$ cat src/rtl/multicycle_ctrl_pkg.sv
// Shared types and encodings for the multicycle RV32I control unit.
// Consumed by multicycle_control_unit and mc_alu_decoder.
package multicycle_ctrl_pkg;

    localparam int STATE_W = 4;

    typedef enum logic [STATE_W-1:0] {
        S_FETCH    = 4'd0,
        S_DECODE   = 4'd1,
        S_MEMADR   = 4'd2,
        S_MEMREAD  = 4'd3,
        S_MEMWB    = 4'd4,
        S_MEMWRITE = 4'd5,
        S_EXECR    = 4'd6,
        S_EXECI    = 4'd7,
        S_ALUWB    = 4'd8,
        S_BRANCH   = 4'd9,
        S_JAL      = 4'd10,
        S_TRAP     = 4'd11
    } state_t;

    localparam logic [6:0] OP_LOAD   = 7'b0000011;
    localparam logic [6:0] OP_STORE  = 7'b0100011;
    localparam logic [6:0] OP_R      = 7'b0110011;
    localparam logic [6:0] OP_I      = 7'b0010011;
    localparam logic [6:0] OP_BRANCH = 7'b1100011;
    localparam logic [6:0] OP_JAL    = 7'b1101111;

    localparam logic [1:0] ALUOP_ADD   = 2'b00;
    localparam logic [1:0] ALUOP_SUB   = 2'b01;
    localparam logic [1:0] ALUOP_FUNCT = 2'b10;

    localparam logic [2:0] ALU_ADD = 3'b000;
    localparam logic [2:0] ALU_SUB = 3'b001;
    localparam logic [2:0] ALU_AND = 3'b010;
    localparam logic [2:0] ALU_OR  = 3'b011;
    localparam logic [2:0] ALU_XOR = 3'b100;
    localparam logic [2:0] ALU_SLT = 3'b101;
    localparam logic [2:0] ALU_SLL = 3'b110;
    localparam logic [2:0] ALU_SRL = 3'b111;

    localparam logic [1:0] RES_ALUOUT    = 2'b00;
    localparam logic [1:0] RES_DATA      = 2'b01;
    localparam logic [1:0] RES_ALURESULT = 2'b10;

    localparam logic [1:0] SRCA_PC    = 2'b00;
    localparam logic [1:0] SRCA_OLDPC = 2'b01;
    localparam logic [1:0] SRCA_A     = 2'b10;

    localparam logic [1:0] SRCB_B    = 2'b00;
    localparam logic [1:0] SRCB_IMM  = 2'b01;
    localparam logic [1:0] SRCB_FOUR = 2'b10;

    localparam logic [1:0] IMM_I = 2'b00;
    localparam logic [1:0] IMM_S = 2'b01;
    localparam logic [1:0] IMM_B = 2'b10;
    localparam logic [1:0] IMM_J = 2'b11;

    function automatic logic [1:0] imm_src(input logic [6:0] op);
        case (op)
            OP_STORE:  imm_src = IMM_S;
            OP_BRANCH: imm_src = IMM_B;
            OP_JAL:    imm_src = IMM_J;
            default:   imm_src = IMM_I;
        endcase
    endfunction

endpackage

$ cat src/rtl/mc_alu_decoder.sv
// ALU control decoder: maps ALUOp/funct3/funct7b5/op[5] to the 3-bit ALUControl.
// EXT_ALU=0 folds xor/sll/srl back onto add.
module mc_alu_decoder
    import multicycle_ctrl_pkg::*;
#(
    parameter bit EXT_ALU = 1'b1
) (
    input  logic [1:0] alu_op,
    input  logic [2:0] funct3,
    input  logic       funct7b5,
    input  logic       op5,
    output logic [2:0] alu_control
);

    always_comb begin
        alu_control = ALU_ADD;
        case (alu_op)
            ALUOP_SUB: alu_control = ALU_SUB;
            ALUOP_FUNCT: begin
                case (funct3)
                    // Only R-type (op[5]=1) may subtract; addi ignores IR[30].
                    3'b000:  alu_control = (op5 && funct7b5) ? ALU_SUB : ALU_ADD;
                    3'b001:  alu_control = EXT_ALU ? ALU_SLL : ALU_ADD;
                    3'b010:  alu_control = ALU_SLT;
                    3'b100:  alu_control = EXT_ALU ? ALU_XOR : ALU_ADD;
                    3'b101:  alu_control = EXT_ALU ? ALU_SRL : ALU_ADD;
                    3'b110:  alu_control = ALU_OR;
                    3'b111:  alu_control = ALU_AND;
                    default: alu_control = ALU_ADD;
                endcase
            end
            default: alu_control = ALU_ADD;
        endcase
    end

endmodule

$ cat src/rtl/multicycle_control_unit.sv
// Moore-style control FSM for the multicycle RV32I datapath with branch resolution.
// Define CU_ILLEGAL_TRAP_EN to trap unknown opcodes instead of treating them as NOPs.
module multicycle_control_unit
    import multicycle_ctrl_pkg::*;
#(
    parameter bit BRANCH_EXT = 1'b1,
    parameter bit EXT_ALU    = 1'b1
) (
    input  logic       clk,
    input  logic       rst,
    input  logic [6:0] op,
    input  logic [2:0] funct3,
    input  logic       funct7b5,
    input  logic       zero,
    input  logic       lt,
    input  logic       ltu,
    output logic       PCWrite,
    output logic       AdrSrc,
    output logic       MemWrite,
    output logic       IRWrite,
    output logic [1:0] ResultSrc,
    output logic [1:0] ALUSrcA,
    output logic [1:0] ALUSrcB,
    output logic [1:0] ImmSrc,
    output logic [2:0] ALUControl,
    output logic       RegWrite,
    output logic       instr_done,
    output logic       illegal
);

    state_t     state;
    state_t     state_next;
    logic [1:0] alu_op;
    logic       taken;

    always_ff @(posedge clk) begin
        if (rst) state <= S_FETCH;
        else     state <= state_next;
    end

    always_comb begin
        case (funct3)
            3'b000:  taken = zero;
            3'b001:  taken = BRANCH_EXT && !zero;
            3'b100:  taken = BRANCH_EXT && lt;
            3'b101:  taken = BRANCH_EXT && !lt;
            3'b110:  taken = BRANCH_EXT && ltu;
            3'b111:  taken = BRANCH_EXT && !ltu;
            default: taken = 1'b0;
        endcase
    end

    always_comb begin
        state_next = S_FETCH;
        PCWrite    = 1'b0;
        AdrSrc     = 1'b0;
        MemWrite   = 1'b0;
        IRWrite    = 1'b0;
        ResultSrc  = RES_ALUOUT;
        ALUSrcA    = SRCA_PC;
        ALUSrcB    = SRCB_B;
        alu_op     = ALUOP_ADD;
        RegWrite   = 1'b0;
        instr_done = 1'b0;
        illegal    = 1'b0;
        case (state)
            S_FETCH: begin
                IRWrite    = 1'b1;
                PCWrite    = 1'b1;
                ALUSrcB    = SRCB_FOUR;
                ResultSrc  = RES_ALURESULT;
                state_next = S_DECODE;
            end
            S_DECODE: begin
                // ALU precomputes OldPC + imm so BRANCH/JAL find the target in ALUOut.
                ALUSrcA = SRCA_OLDPC;
                ALUSrcB = SRCB_IMM;
                case (op)
                    OP_LOAD, OP_STORE: state_next = S_MEMADR;
                    OP_R:              state_next = S_EXECR;
                    OP_I:              state_next = S_EXECI;
                    OP_BRANCH:         state_next = S_BRANCH;
                    OP_JAL:            state_next = S_JAL;
                    default: begin
`ifdef CU_ILLEGAL_TRAP_EN
                        state_next = S_TRAP;
`else
                        state_next = S_FETCH;
                        instr_done = 1'b1;
`endif
                    end
                endcase
            end
            S_MEMADR: begin
                ALUSrcA    = SRCA_A;
                ALUSrcB    = SRCB_IMM;
                state_next = op[5] ? S_MEMWRITE : S_MEMREAD;
            end
            S_MEMREAD: begin
                AdrSrc     = 1'b1;
                state_next = S_MEMWB;
            end
            S_MEMWB: begin
                ResultSrc  = RES_DATA;
                RegWrite   = 1'b1;
                instr_done = 1'b1;
            end
            S_MEMWRITE: begin
                AdrSrc     = 1'b1;
                MemWrite   = 1'b1;
                instr_done = 1'b1;
            end
            S_EXECR: begin
                ALUSrcA    = SRCA_A;
                alu_op     = ALUOP_FUNCT;
                state_next = S_ALUWB;
            end
            S_EXECI: begin
                ALUSrcA    = SRCA_A;
                ALUSrcB    = SRCB_IMM;
                alu_op     = ALUOP_FUNCT;
                state_next = S_ALUWB;
            end
            S_ALUWB: begin
                RegWrite   = 1'b1;
                instr_done = 1'b1;
            end
            S_BRANCH: begin
                ALUSrcA    = SRCA_A;
                alu_op     = ALUOP_SUB;
                PCWrite    = taken;
                instr_done = 1'b1;
            end
            S_JAL: begin
                ALUSrcA    = SRCA_OLDPC;
                ALUSrcB    = SRCB_FOUR;
                PCWrite    = 1'b1;
                state_next = S_ALUWB;
            end
`ifdef CU_ILLEGAL_TRAP_EN
            S_TRAP: begin
                illegal    = 1'b1;
                state_next = S_TRAP;
            end
`endif
            default: state_next = S_FETCH;
        endcase
        // Reset cycle: no enables, selects parked at their FETCH values.
        if (rst) begin
            PCWrite    = 1'b0;
            AdrSrc     = 1'b0;
            MemWrite   = 1'b0;
            IRWrite    = 1'b0;
            ResultSrc  = RES_ALURESULT;
            ALUSrcA    = SRCA_PC;
            ALUSrcB    = SRCB_FOUR;
            alu_op     = ALUOP_ADD;
            RegWrite   = 1'b0;
            instr_done = 1'b0;
            illegal    = 1'b0;
        end
    end

    assign ImmSrc = imm_src(op);

    mc_alu_decoder #(
        .EXT_ALU(EXT_ALU)
    ) u_alu_dec (
        .alu_op     (alu_op),
        .funct3     (funct3),
        .funct7b5   (funct7b5),
        .op5        (op[5]),
        .alu_control(ALUControl)
    );

endmodule

$ cat config.mk
export PLATFORM = asap7
export DESIGN_NAME = multicycle_control_unit
export DESIGN_NICKNAME = d
export VERILOG_FILES = /design/src/rtl/multicycle_ctrl_pkg.sv /design/src/rtl/mc_alu_decoder.sv /design/src/rtl/multicycle_control_unit.sv
export SDC_FILE = /design/constraint.sdc
export NUM_CORES = 1
export LEC_CHECK = 0
export ABC_AREA = 1
export ABC_CLOCK_PERIOD_IN_PS = 255
export BUFFER_PORTS_ARGS = -buffer_cell BUFx2_ASAP7_75t_R
export CORE_UTILIZATION = 50
export CORNER = TC
export CTS_CLUSTER_DIAMETER = 15
export DETAILED_ROUTE_END_ITERATION = 8
export PLACE_DENSITY = 0.83
export SLEW_MARGIN = 30
export SYNTH_ARGS = -nofsm -noshare
export SYNTH_HDL_FRONTEND = slang
export SYNTH_SLANG_ARGS = --single-unit
$ cat constraint.sdc
# times in ps, capacitances in fF
create_clock -name clk -period 255 [get_ports clk]
set_input_delay 38.25 -clock clk [delete_from_list [all_inputs] [get_ports clk]]
set_output_delay 38.25 -clock clk [all_outputs]
set_load 2 [all_outputs]
; ---- Word-level counts from Yosys, hierarchy flattened
; Index checks and enable logic that the tools add are counted.
[totals]
reg_bits = 4
output_inout_bits = 18
[classes]
n_eq_ne = 24
mux = 29
reduce_logical = 17
[op_table]
columns = op, n
row1 = $pmux W4 S5, 2
row2 = $pmux W3 S7, 1
row3 = $eq A4 B3 Y1 const B, 4
row4 = $pmux W2 S2, 4
row5 = $eq A7 B6 Y1 const B, 2
row6 = $eq A7 B7 Y1 const B, 2
row7 = $eq A3 B3 Y1 const B, 4
row8 = $eq A4 B4 Y1 const B, 3
row9 = $mux W1, 12
row10 = $reduce_or A2 Y1, 6
row11 = $eq A4 B2 Y1 const B, 2
row12 = $mux W2, 4
row13 = $reduce_or A4 Y1, 2
row14 = $eq A7 B2 Y1 const B, 1
row15 = $eq A7 B5 Y1 const B, 1
row16 = $pmux W1 S6, 1
row17 = $pmux W2 S3, 1
row18 = $pmux W3 S2, 1
row19 = $reduce_or A3 Y1, 2
row20 = $reduce_or A6 Y1, 1
row21 = $eq A4 B1 Y1 const B, 1
row22 = $logic_not A4 Y1, 1
row23 = $pmux W1 S2, 2
row24 = $eq A3 B1 Y1 const B, 1
row25 = other kinds (7), 9

; ---- Depth between registers and ports, before layout
; Gate-level depths: netlist of run 1.
[depth]
word_depth = 6
depth_mapped = 7

; ---- Cells and area by module
; Synthesis of run 1 repeated with hierarchy kept, for this count alone.
[unflattened]
hier_cells = 110
area_unflattened_um2 = 11.460
[modules_own_cells]
columns = module, instances, cells_per_inst, area_per_inst_um2, seq_area_each_um2
row1 = multicycle_control_unit, 1, 93, 9.871, 1.166
row2 = mc_alu_decoder, 1, 17, 1.589, 0.000

; ---- Least setup slack after synthesis of run 1
; OpenSTA, ideal clock, no wires.
[synth_path]
path_kind = register to output
start = reg state[1]
end = out ALUSrcB[0]
arrival_ps = 183.6
required_time_ps = 216.8
path_slack_ps = 33.1
stages_incl_launch_ff = 6
n_path_buf = 0
cell_sequence = DFFHQNx1 INVx3 NOR2x2 NAND2x2 AND3x1 NOR2x1
[synth_between]
elab_chain_cells = 4
[synth_rtl]
columns = element, line
row1 = start: declaration, multicycle_control_unit.sv:31  ; state_t state;
row2 = start signal: assignment, multicycle_control_unit.sv:38  ; else state <= state_next;
row3 = "$eq A4 B1 Y1, or another cell as far along", multicycle_control_unit.sv:66  ; case (state)
row4 = $reduce_or A3 Y1 (no line) / $reduce_or A2 Y1 (equally long branches), n/a
row5 = $pmux W2 S2 (*), multicycle_control_unit.sv:66
row6 = $mux W2 (*), multicycle_control_unit.sv:149  ; if (rst) begin
row7 = end: declaration, multicycle_control_unit.sv:23  ; output logic [1:0] ALUSrcB,
; Every way passes the cells marked *; elsewhere a longest branch is shown, timed or not.

; ---- Worst setup path after layout of run 1
[layout_path]
start = reg state[3]
end = out ALUSrcB[0]
; The elaborated chain is that of the path after synthesis.

==> results of run 1 <==
## final timing paths
| kind | start | endpoint | slack, ps |
|---|---|---|---|
| max | state[3]$_SDFF_PP0_ | ALUSrcB[0] | -12 |
| min | op[5] | state[1]$_SDFF_PP0_ | 38 |
| max reg2reg | state[2]$_SDFF_PP0_ | state[1]$_SDFF_PP0_ | 33 |
| min reg2reg | state[1]$_SDFF_PP0_ | state[3]$_SDFF_PP0_ | 112 |
## logic make-up after synthesis
family / after synthesis / share of synthesized area
compound gates: 28 / 0.2874
xor+xnor: 1 / 0.01430
buf+inv: 18 / 0.1027
flops: 4 / 0.1040
other cells: 1 / 0.003901
simple gates: 53 / 0.4876
## cell usage in the layout (no fill, tap or decap), drive strengths merged
cell type,instances
AOI22,1
OAI21,8
OR3,2
INV,15
NOR2,20
BUF,45
AND3,4
NAND2,18
AOI211,2
OA21,3
AOI21,9
TIELO,1
DFFHQN,4
NAND3,1
AO21,5
XOR2,1
AND2,8
## per-layer routing
layer | GRT usage | wire [microns]
M2 | 0.1197 | 69
M3 | 0.1553 | 116
M4 | 0.03110 | 30
M5 | 0.02488 | 8
M6 | 0 | 0
M7 | 0 | 0
## power groups by stage
stage / Sequential (W) / Combinational, W / Clock (W)
final: 0.0000205 / 0.0000360 / 0.0000194
after global routing: 0.0000206 / 0.0000378 / 0.0000201
after CTS: 0.0000205 / 0.0000355 / 0.0000194
after detailed placement: 0.0000209 / 0.0000325 / 0
after global placement: 0.0000208 / 0.0000321 / 0
after floorplan: 0.0000208 / 0.0000237 / 0
## stage by stage
stage          TNS [ps]  setup WS (ps)  hold slack (ps)   power (W)  utilization
2_1_floorplan         0          33.11            51.43  0.00004454            -
3_3_place_gp          0          16.86            75.30  0.00005290       0.6673
3_5_place_dp          0          13.22            75.60  0.00005336       0.6673
4_1_cts          -81.52         -16.77            38.32  0.00007543       0.7194
5_1_grt          -135.8         -18.00            40.63  0.00007849       0.7241
6_report         -60.42         -11.63            37.72  0.00007596       0.7241
## area by class of cell
| class | count | area (sq um) | area share |
|---|---|---|---|
| multi-input combinational | 82 | 8.850 | 0.5668 |
| sequential | 4 | 1.196 | 0.07656 |
| clock buffer | 3 | 0.2187 | 0.01401 |
| tap | 34 | 0.9914 | 0.06349 |
| tie | 1 | 0.04374 | 0.002801 |
| inverter | 15 | 0.9477 | 0.06069 |
| timing repair buffer | 42 | 3.368 | 0.2157 |
## tightest hold or removal path: stages
cell and delay, ps:
BUFx2 17, OR3x1 18, AOI21x1 10
## timing repair
| action | 4_1_cts | 5_1_grt |
|---|---|---|
| setup buffers | 8 | 1 |
| endpoints found under the setup margin | 10 | 12 |
| pin swaps | 11 | 5 |
| gates resized for setup | 14 | 1 |
==> reports/metrics.cfg, run 1 <==
[floorplan]
fp.dieArea_sq_um = 45.36
die_y_microns = 6.735
dieWidth_microns = 6.735
core.rowCount = 17
coreArea_sq_um = 21.56
io_pins = 34
start_util = 0.5199

[timing]
finalCriticalPeriod_ps = 266.6
fin_skew_ps = 1.711
fmax_ghz = 3.751
drv_slew = 0
setup_slack_ps = -11.63
rsz0062_at_grt = yes
hold_viol_final = 0
worstMarginPinSlew_ps = 66.94
period_share = 1.046
setup_violations = 11
slew_headroom = 0.7908

[clock_tree]
tritoncts = done
clock-sinks = 4
clk_pin_slew_worst_paths_ps = 10
cts-buffers-inserted = 3
htree_levels = 1
ctsHoldBuffers = 0
insertion_delay_ps = 35
cts-root-buf = BUFx2
clockBufferDepth = 2

[power_and_ir_drop]
p_int_w = 0.00004735
seqPwrFrac = 0.270
p_per_area_nw_per_um2 = 4864
power_leakage_nw = 15.54
switching_share = 0.3764
switching_power_w = 0.00002859
irDropWorstVdd_uv = 2089
clkPwrFrac = 0.255
comb_power_share = 0.475

[final_layout]
drive_gt1_frac = 0.5442
final_area_sq_um = 15.62
largest-register = state
reg_top3 = state (4)
final_cells = 181
fillers = 122
syn_to_final_growth_pct = 39.27
largest_register_ffs = 4
layout.nets = 165
antennaDiodeCount = 0

[worst_setup_path]
max_stage_delay_ps = 73
crit_buf_inv = 2
path_class = register to primary output
critPathCaptureType = primary output
path_delay_family = simple AND/OR/NAND/NOR gates
crit_cells = 6
path_max_fanout = 5
rr_worst_depth = 7
cp_common_cell = NAND2x2
cp.required_ps = 217
crit_arrival_ps = 228
cp_slowest_cell = DFFHQNx2
worstSetupStartpointType = register
crit_chain = NAND2x2, INVx8, NAND2x2, AND3x1, NOR2x1, BUFx3

[logic_synthesis]
synth_ff_type = DFFHQNx1
synth.most_common_cell = NOR2x1
ys_seq_area_frac = 0.1040
synth_cell_type_count = 25
avgSynthCellArea_sq_um = 0.1068
async_flop_share = 0
synth_common_cells = 15 x NOR2x1, 11 x NAND2x1, 9 x AOI21x1
synth_top_area_cell = NOR2x1
netlist_top_cells_area = NOR2x1 12%, DFFHQNx1 10%, AOI21x1 9.4%
ys.warnings.count = 1
syn_area_sq_um = 11.21
ys_ff_latch = 4
synthCells = 105
syn-num-nets = 121
yosys.area.top_type_share = 0.1170

[routing]
ant_nets = 0
first_pass_iters = 2
drt-initial-drc-count = 9
route.detailed.drc = 0
wl_per_cell_microns = 1.243
vias_per_cell = 5.348
routed_wl_microns = 225
vias = 968

[placed_design]
placed_cells = 169
numPortBuffers = 32
dpl_cell_area_sq_um = 14.39
hpwl_microns = 196.1
gp_congestion = 0.4805

[run_status]
failed_checks = setup timing
status = complete, but fails checks

[global_routing]
first_global_vias = 1042
grt_overflow_total = 0
grt_max_degree = 10
grt_use_total = 0.06854
grt_pass1_wl_microns = 395

[job]
drv_cap = 0

[hold_path]
hp-class = input port to register
whs_path_depth = 3

Power figures use the tool's default switching activity.
==> run 2: changes to the inputs <==
--- a/config.mk
+++ b/config.mk
@@ -8,11 +8,13 @@
 export ABC_AREA = 1
 export ABC_CLOCK_PERIOD_IN_PS = 255
 export BUFFER_PORTS_ARGS = -buffer_cell BUFx2_ASAP7_75t_R
-export CORE_UTILIZATION = 50
+export CORE_UTILIZATION = 51
 export CORNER = TC
+export CTS_BUF_LIST = BUFx2_ASAP7_75t_R BUFx4_ASAP7_75t_R BUFx8_ASAP7_75t_R
 export CTS_CLUSTER_DIAMETER = 15
 export DETAILED_ROUTE_END_ITERATION = 8
-export PLACE_DENSITY = 0.83
+export PLACE_DENSITY = 0.85
+export SETUP_SLACK_MARGIN = 15.0
 export SLEW_MARGIN = 30
 export SYNTH_ARGS = -nofsm -noshare
 export SYNTH_HDL_FRONTEND = slang
==> run 2 against run 1 <==
The run still ends with setup timing unresolved; final area increased by 2.5%; wire length increased by 2.7%; power increased by 1.0%; clock skew decreased by 0.36 ps; combinational power increased by 4%; final cell count increased by 1.1%; die area decreased by 1.4%; critical path type unchanged.
==> reports/metrics.cfg, run 2 (synthesized netlist as in run 1, its figures left out) <==
[timing]
fmax_ghz = 3.741  ; -0.26%
rsz0062_at_grt = yes
fin_skew_ps = 1.353  ; -0.3580 ps
setup_violations = 9  ; -2
hold_viol_final = 0  ; unchanged
whs_ps = 38.34  ; +0.6297 ps
slew_headroom = 0.8000  ; +0.009184
period_share = 1.048  ; +0.002759
finalCriticalPeriod_ps = 267.3  ; +0.7035 ps
worstMarginPinSlew_ps = 64.00  ; -2.939 ps
drv_slew = 0  ; unchanged
setup_slack_ps = -12.33  ; -0.7035 ps

[routing]
drt-initial-drc-count = 12  ; +3
route.detailed.drc = 0  ; unchanged
wl_per_cell_microns = 1.262  ; +1.5%
routed-wl-m4_microns = 33  ; +10%
vias_per_cell = 5.377  ; +0.54%
dr_wl_m3_microns = 111  ; -4.3%
ant_nets = 0  ; unchanged
vias = 984  ; +1.7%
wl_m2_microns = 73  ; +5.8%
first_pass_iters = 2  ; unchanged
routed_wl_microns = 231  ; +2.7%

[worst_setup_path]
path_class = register to primary output
crit_arrival_ps = 229  ; about the same
cp.required_ps = 217  ; about the same
worstSetupStartpointType = register
critPathCaptureType = primary output
path_max_fanout = 5  ; unchanged

[clock_tree]
clk_pin_slew_worst_paths_ps = 9  ; about the same
cts-buffers-inserted = 3  ; unchanged
insertion_delay_ps = 35  ; about the same
cts-root-buf = BUFx2
htree_levels = 1  ; unchanged
tritoncts = done
clockBufferDepth = 2  ; unchanged
clock-sinks = 4  ; unchanged

[global_routing]
grt_use_total = 0.07008  ; +0.001539
first_global_vias = 1017  ; -2.4%
grt_max_degree = 10  ; unchanged
grt_overflow_total = 0  ; unchanged
grt_pass1_wl_microns = 391  ; -1.0%

[final_layout]
syn_to_final_growth_pct = 42.78
largest_register_ffs = 4  ; unchanged
final_common_cell = BUFx3
register_area_sq_um = 1.196  ; unchanged
multiInputGateArea_sq_um = 8.967  ; +1.3%
largest-register = state
antennaDiodeCount = 0  ; unchanged
finalCoreUtilization = 0.7510  ; +0.02689
final_cells = 183  ; +1.1%
layout_common_cells = 25 x BUFx3, 21 x BUFx2, 14 x NOR2x1
layout.nets = 167  ; +1.2%
drive_gt1_frac = 0.5638  ; +0.01954
reg_top3 = state (4)
fillers = 124  ; +1.6%

[floorplan]
dieWidth_microns = 6.688  ; -0.70%
start_util = 0.5260  ; +0.006049
coreArea_sq_um = 21.32  ; -1.1%
io_pins = 34  ; unchanged
die_y_microns = 6.688  ; -0.70%
core.rowCount = 17  ; unchanged
fp.dieArea_sq_um = 44.73  ; -1.4%

[job]
drv_cap = 0  ; unchanged

[power_and_ir_drop]
seqPwrFrac = 0.268  ; -0.002
power_leakage_nw = 16.39  ; +5.5%
p_int_w = 0.00004810  ; +1.6%
comb_power_share = 0.485  ; +0.010
clkPwrFrac = 0.247  ; -0.008
irDropWorstVdd_uv = 1919  ; -8.2%
p_per_area_nw_per_um2 = 4795  ; -1.4%
switching_power_w = 0.00002863  ; +0.15%
switching_share = 0.3731  ; -0.003360

[placed_design]
gp_congestion = 0.4870  ; +1.4%
hpwl_microns = 194.7  ; -0.71%
numPortBuffers = 32  ; unchanged
placed_cells = 169  ; unchanged

[run_status]
status = complete, but fails checks
failed_checks = setup timing

[hold_path]
hp-class = input port to register

-- run 2: changes by cell type in the layout (fill, tap and decap cells not counted) --
| cell | change |
|---|---|
| NOR2x2 | +1 |
| NAND2x1 | -1 |
| BUFx2 | -3 |
| NAND2x2 | +1 |
| BUFx3 | +4 |
| BUFx6f | +1 |
| NOR2x1 | -1 |
-- run 2: stage by stage --
step	cell area, sq um	setup TNS [ps]	total power (W)	setup slack [ps]
after global routing	16.01	-160.9	0.00008072	-21.08
after floorplan	11.21	0	0.00004454	33.11
after global placement	14.39	0	0.00005289	16.99
after detailed placement	14.39	0	0.00005338	13.98
after CTS	15.67	-95.79	0.00007551	-14.61
final	16.01	-61.78	0.00007675	-12.33
-- run 2: metal layers --
layer | vias to the layer above | part of all wire | GRT usage
M7 | - | 0 | 0
M6 | 0 | 0 | 0
M5 | 0 | 0.052 | 0.03284
M4 | 14 | 0.14 | 0.03790
M3 | 59 | 0.48 | 0.1446
M2 | 490 | 0.32 | 0.1281
M1 | 421 | - | -
-- run 2: area by class of cell --
cell class                 count  share of cell area
inverter                      15             0.05920
clock buffer                   3             0.01366
tap                           34             0.06193
timing repair buffer          44              0.2277
tie                            1            0.002732
multi-input combinational     82              0.5601
sequential                     4             0.07468
-- run 2: worst paths after layout --
| check | start | endpoint | slack [ps] | depth (start not counted) |
|---|---|---|---|---|
| setup reg to reg | state[3]$_SDFF_PP0_ | state[2]$_SDFF_PP0_ | 22 | 9 |
| hold reg to reg | state[1]$_SDFF_PP0_ | state[1]$_SDFF_PP0_ | 108 | 4 |
| setup / recovery | state[3]$_SDFF_PP0_ | ALUSrcB[0] | -12 | 6 |
| hold / removal | op[5] | state[1]$_SDFF_PP0_ | 38 | 3 |
-- run 2: repair_timing --
| item | 4_1_cts | 5_1_grt |
|---|---|---|
| setup buffers | 9 | 2 |
| resized for setup | 16 | 5 |
| hold buffers | 0 | 0 |
| hold endpoints to repair | 0 | 0 |
| pin swaps | 12 | 8 |
| cloned | 0 | 0 |
| setup endpoints to repair | 13 | 14 |
-- run 2: power groups by stage --
stage | combinational, W | clock, W | sequential, W
2_1_floorplan | 0.0000237 | 0 | 0.0000208
3_3_place_gp | 0.0000321 | 0 | 0.0000208
3_5_place_dp | 0.0000325 | 0 | 0.0000209
4_1_cts | 0.0000357 | 0.0000193 | 0.0000205
5_1_grt | 0.0000390 | 0.0000211 | 0.0000206
6_report | 0.0000373 | 0.0000190 | 0.0000205
-- run 2: critical path, stage by stage, from the launching register on --
cell and delay [ps]:
DFFHQNx2 72, NAND2x2 29, INVx8 14, NAND2x2 17, AND3x1 29, NOR2x1 10
BUFx3 22
==> run 3: changes to the inputs <==
--- a/config.mk
+++ b/config.mk
@@ -6,14 +6,15 @@
 export NUM_CORES = 1
 export LEC_CHECK = 0
 export ABC_AREA = 1
-export ABC_CLOCK_PERIOD_IN_PS = 255
+export ABC_CLOCK_PERIOD_IN_PS = 310
 export BUFFER_PORTS_ARGS = -buffer_cell BUFx2_ASAP7_75t_R
-export CORE_UTILIZATION = 51
+export CORE_UTILIZATION = 55
 export CORNER = TC
 export CTS_BUF_LIST = BUFx2_ASAP7_75t_R BUFx4_ASAP7_75t_R BUFx8_ASAP7_75t_R
 export CTS_CLUSTER_DIAMETER = 15
 export DETAILED_ROUTE_END_ITERATION = 8
-export PLACE_DENSITY = 0.85
+export HOLD_SLACK_MARGIN = 6.0
+export PLACE_DENSITY = 0.9
 export SETUP_SLACK_MARGIN = 15.0
 export SLEW_MARGIN = 30
 export SYNTH_ARGS = -nofsm -noshare
==> constraint.sdc (replaced) <==
# times in ps, capacitances in fF
create_clock -name clk -period 310 [get_ports clk]
set_input_delay 46.5 -clock clk [delete_from_list [all_inputs] [get_ports clk]]
set_output_delay 46.5 -clock clk [all_outputs]
set_load 2 [all_outputs]
==> run 3 against run 2 <==
The run now ends clean; sequential share of layout area rose by 0.70 points; sequential power decreased by 18%; critical path depth increased by 1; largest cell class unchanged; highest routed layer unchanged.
==> reports/metrics.cfg, run 3 (synthesized netlist as in run 1, its figures left out) <==
[run_status]
status = finished, final reports clean

[final_layout]
final_cells = 170  ; -7.1%
largest_register_ffs = 4  ; unchanged
reg_top3 = state (4)
layout.nets = 156  ; -6.6%
antennaDiodeCount = 0  ; unchanged
largest-register = state
fillers = 113  ; -8.9%
final_common_cell = BUFx2
final_area_sq_um = 14.64  ; -8.6%
syn_to_final_growth_pct = 30.56
register_area_sq_um = 1.196  ; unchanged
drive_gt1_frac = 0.5000  ; -0.06376
multiInputGateArea_sq_um = 8.850  ; -1.3%
layout_common_cells = 35 x BUFx2, 15 x NOR2x1, 11 x NAND2x1

[timing]
worstMarginPinSlew_ps = 74.10  ; +10.10 ps
rsz0062_at_grt = no
drv_slew = 0  ; unchanged
fmax_ghz = 3.496
finalCriticalPeriod_ps = 286.1
hold_viol_final = 0  ; unchanged
fin_skew_ps = 1.860  ; +0.5075 ps
slew_headroom = 0.7684  ; -0.03156
setup_violations = 0  ; -9
whs_ps = 45.57  ; +7.227 ps
tns_ps = 0  ; +61.78 ps
period_share = 0.9228

[worst_setup_path]
cp-endpoint = instr_done
cp.required_ps = 264  ; +47 ps
critPathCaptureType = primary output
rrSetupSlack_ps = 95  ; +73 ps
crit_arrival_ps = 240  ; +10 ps
reg2reg_to = state[2]$_SDFF_PP0_
regToRegStartpoint = state[0]$_SDFF_PP0_
worstSetupStartpoint = state[3]$_SDFF_PP0_
path_max_fanout = 5  ; unchanged
path_class = register to primary output
worstSetupStartpointType = register
rr_worst_depth = 6  ; -3

[power_and_ir_drop]
power_leakage_nw = 13.65  ; -17%
irDropWorstVdd_uv = 1264  ; -34%
p_per_area_nw_per_um2 = 4080  ; -15%

[floorplan]
fp.dieArea_sq_um = 42.45  ; -5.1%
io_pins = 34  ; unchanged
start_util = 0.5791  ; +0.05308
dieWidth_microns = 6.515  ; -2.6%
coreArea_sq_um = 19.36  ; -9.2%
core.rowCount = 16  ; -1
die_y_microns = 6.515  ; -2.6%

[clock_tree]
cts-buffers-inserted = 3  ; unchanged
tritoncts = done
clock-sinks = 4  ; unchanged
ctsHoldBuffers = 0  ; unchanged
htree_levels = 1  ; unchanged
clk_pin_slew_worst_paths_ps = 10  ; about the same
insertion_delay_ps = 35  ; about the same
clockBufferDepth = 2  ; unchanged
cts-root-buf = BUFx2

[routing]
vias_per_cell = 5.559  ; +3.4%
first_pass_iters = 2  ; unchanged
drt-initial-drc-count = 1  ; -11
ant_nets = 0  ; unchanged
wl_per_cell_microns = 1.306  ; +3.5%
routed_wl_microns = 222  ; -3.9%
route.detailed.drc = 0  ; unchanged
vias = 945  ; -4.0%

[placed_design]
placed_cells = 166  ; -1.8%
numPortBuffers = 32  ; unchanged
dpl_cell_area_sq_um = 14.24  ; -1.0%
hpwl_microns = 197.9  ; +1.6%
gp_congestion = 0.4861  ; -0.18%

[global_routing]
grt_overflow_total = 0  ; unchanged
grt_pass1_wl_microns = 381  ; -2.6%
grt_max_degree = 10  ; unchanged
grt_use_total = 0.06987  ; -0.0002081
first_global_vias = 933  ; -8.3%

[hold_path]
hp-class = input port to register
hold_start = op[5]
whs_path_depth = 3  ; unchanged

[job]
drv_cap = 0  ; unchanged

[run 3: area by class of cell]
| class | instances | area share |
|---|---|---|
| repair buffers | 33 | 0.1693 |
| clock buffers | 3 | 0.01494 |
| multi-input cells | 82 | 0.6046 |
| tie cells | 1 | 0.002988 |
| well taps | 32 | 0.06375 |
| flip-flops and latches | 4 | 0.08167 |
| inverters | 15 | 0.06275 |
[run 3: per-stage QoR]
stage / util / total power [W] / setup slack, ps
6_report: 0.7560 / 0.00005972 / 23.94
5_1_grt: 0.7560 / 0.00006206 / 15.94
4_1_cts: 0.7477 / 0.00005992 / 17.80
3_5_place_dp: 0.7357 / 0.00004389 / 52.29
3_3_place_gp: 0.7357 / 0.00004344 / 57.18
2_1_floorplan: - / 0.00003664 / 79.86
[run 3: repair_timing]
| action | 4_1_cts | 5_1_grt |
|---|---|---|
| gates resized for setup | 1 | 1 |
| setup buffers | 0 | 1 |
| endpoints found under the setup margin | 2 | 2 |
[run 3: how the worst min path moves through the flow]
stage	to
3_5_place_dp	state[1]$_SDFF_PP0_
4_1_cts	state[1]$_SDFF_PP0_
2_1_floorplan	state[1]$_SDFF_PP0_
3_3_place_gp	state[1]$_SDFF_PP0_
5_1_grt	state[1]$_SDFF_PP0_
6_report	state[1]$_SDFF_PP0_
[run 3: per-layer routing]
layer  GRT usage  vias to the layer above  wire [microns]
M3        0.1353                       54             104
M7             0                        -               0
M5       0.03074                        0              11
M4       0.03600                       15              28
M6             0                        0               0
M1             -                      399               -
M2        0.1408                      477              77
[run 3: power by group]
group          internal [W]  switching (W)  total [W]
combinational     0.0000109      0.0000159  0.0000268
clock            0.00000972     0.00000640  0.0000161
sequential        0.0000159    0.000000957  0.0000168
[run 3: critical path: stages (launching register included)]
cell and delay [ps]:
DFFHQNx2 72, NAND2x2 32, INVx8 14, NAND2x2 20, NOR2x1 18, OAI21x1 12
OAI21x1 11, BUFx2 23
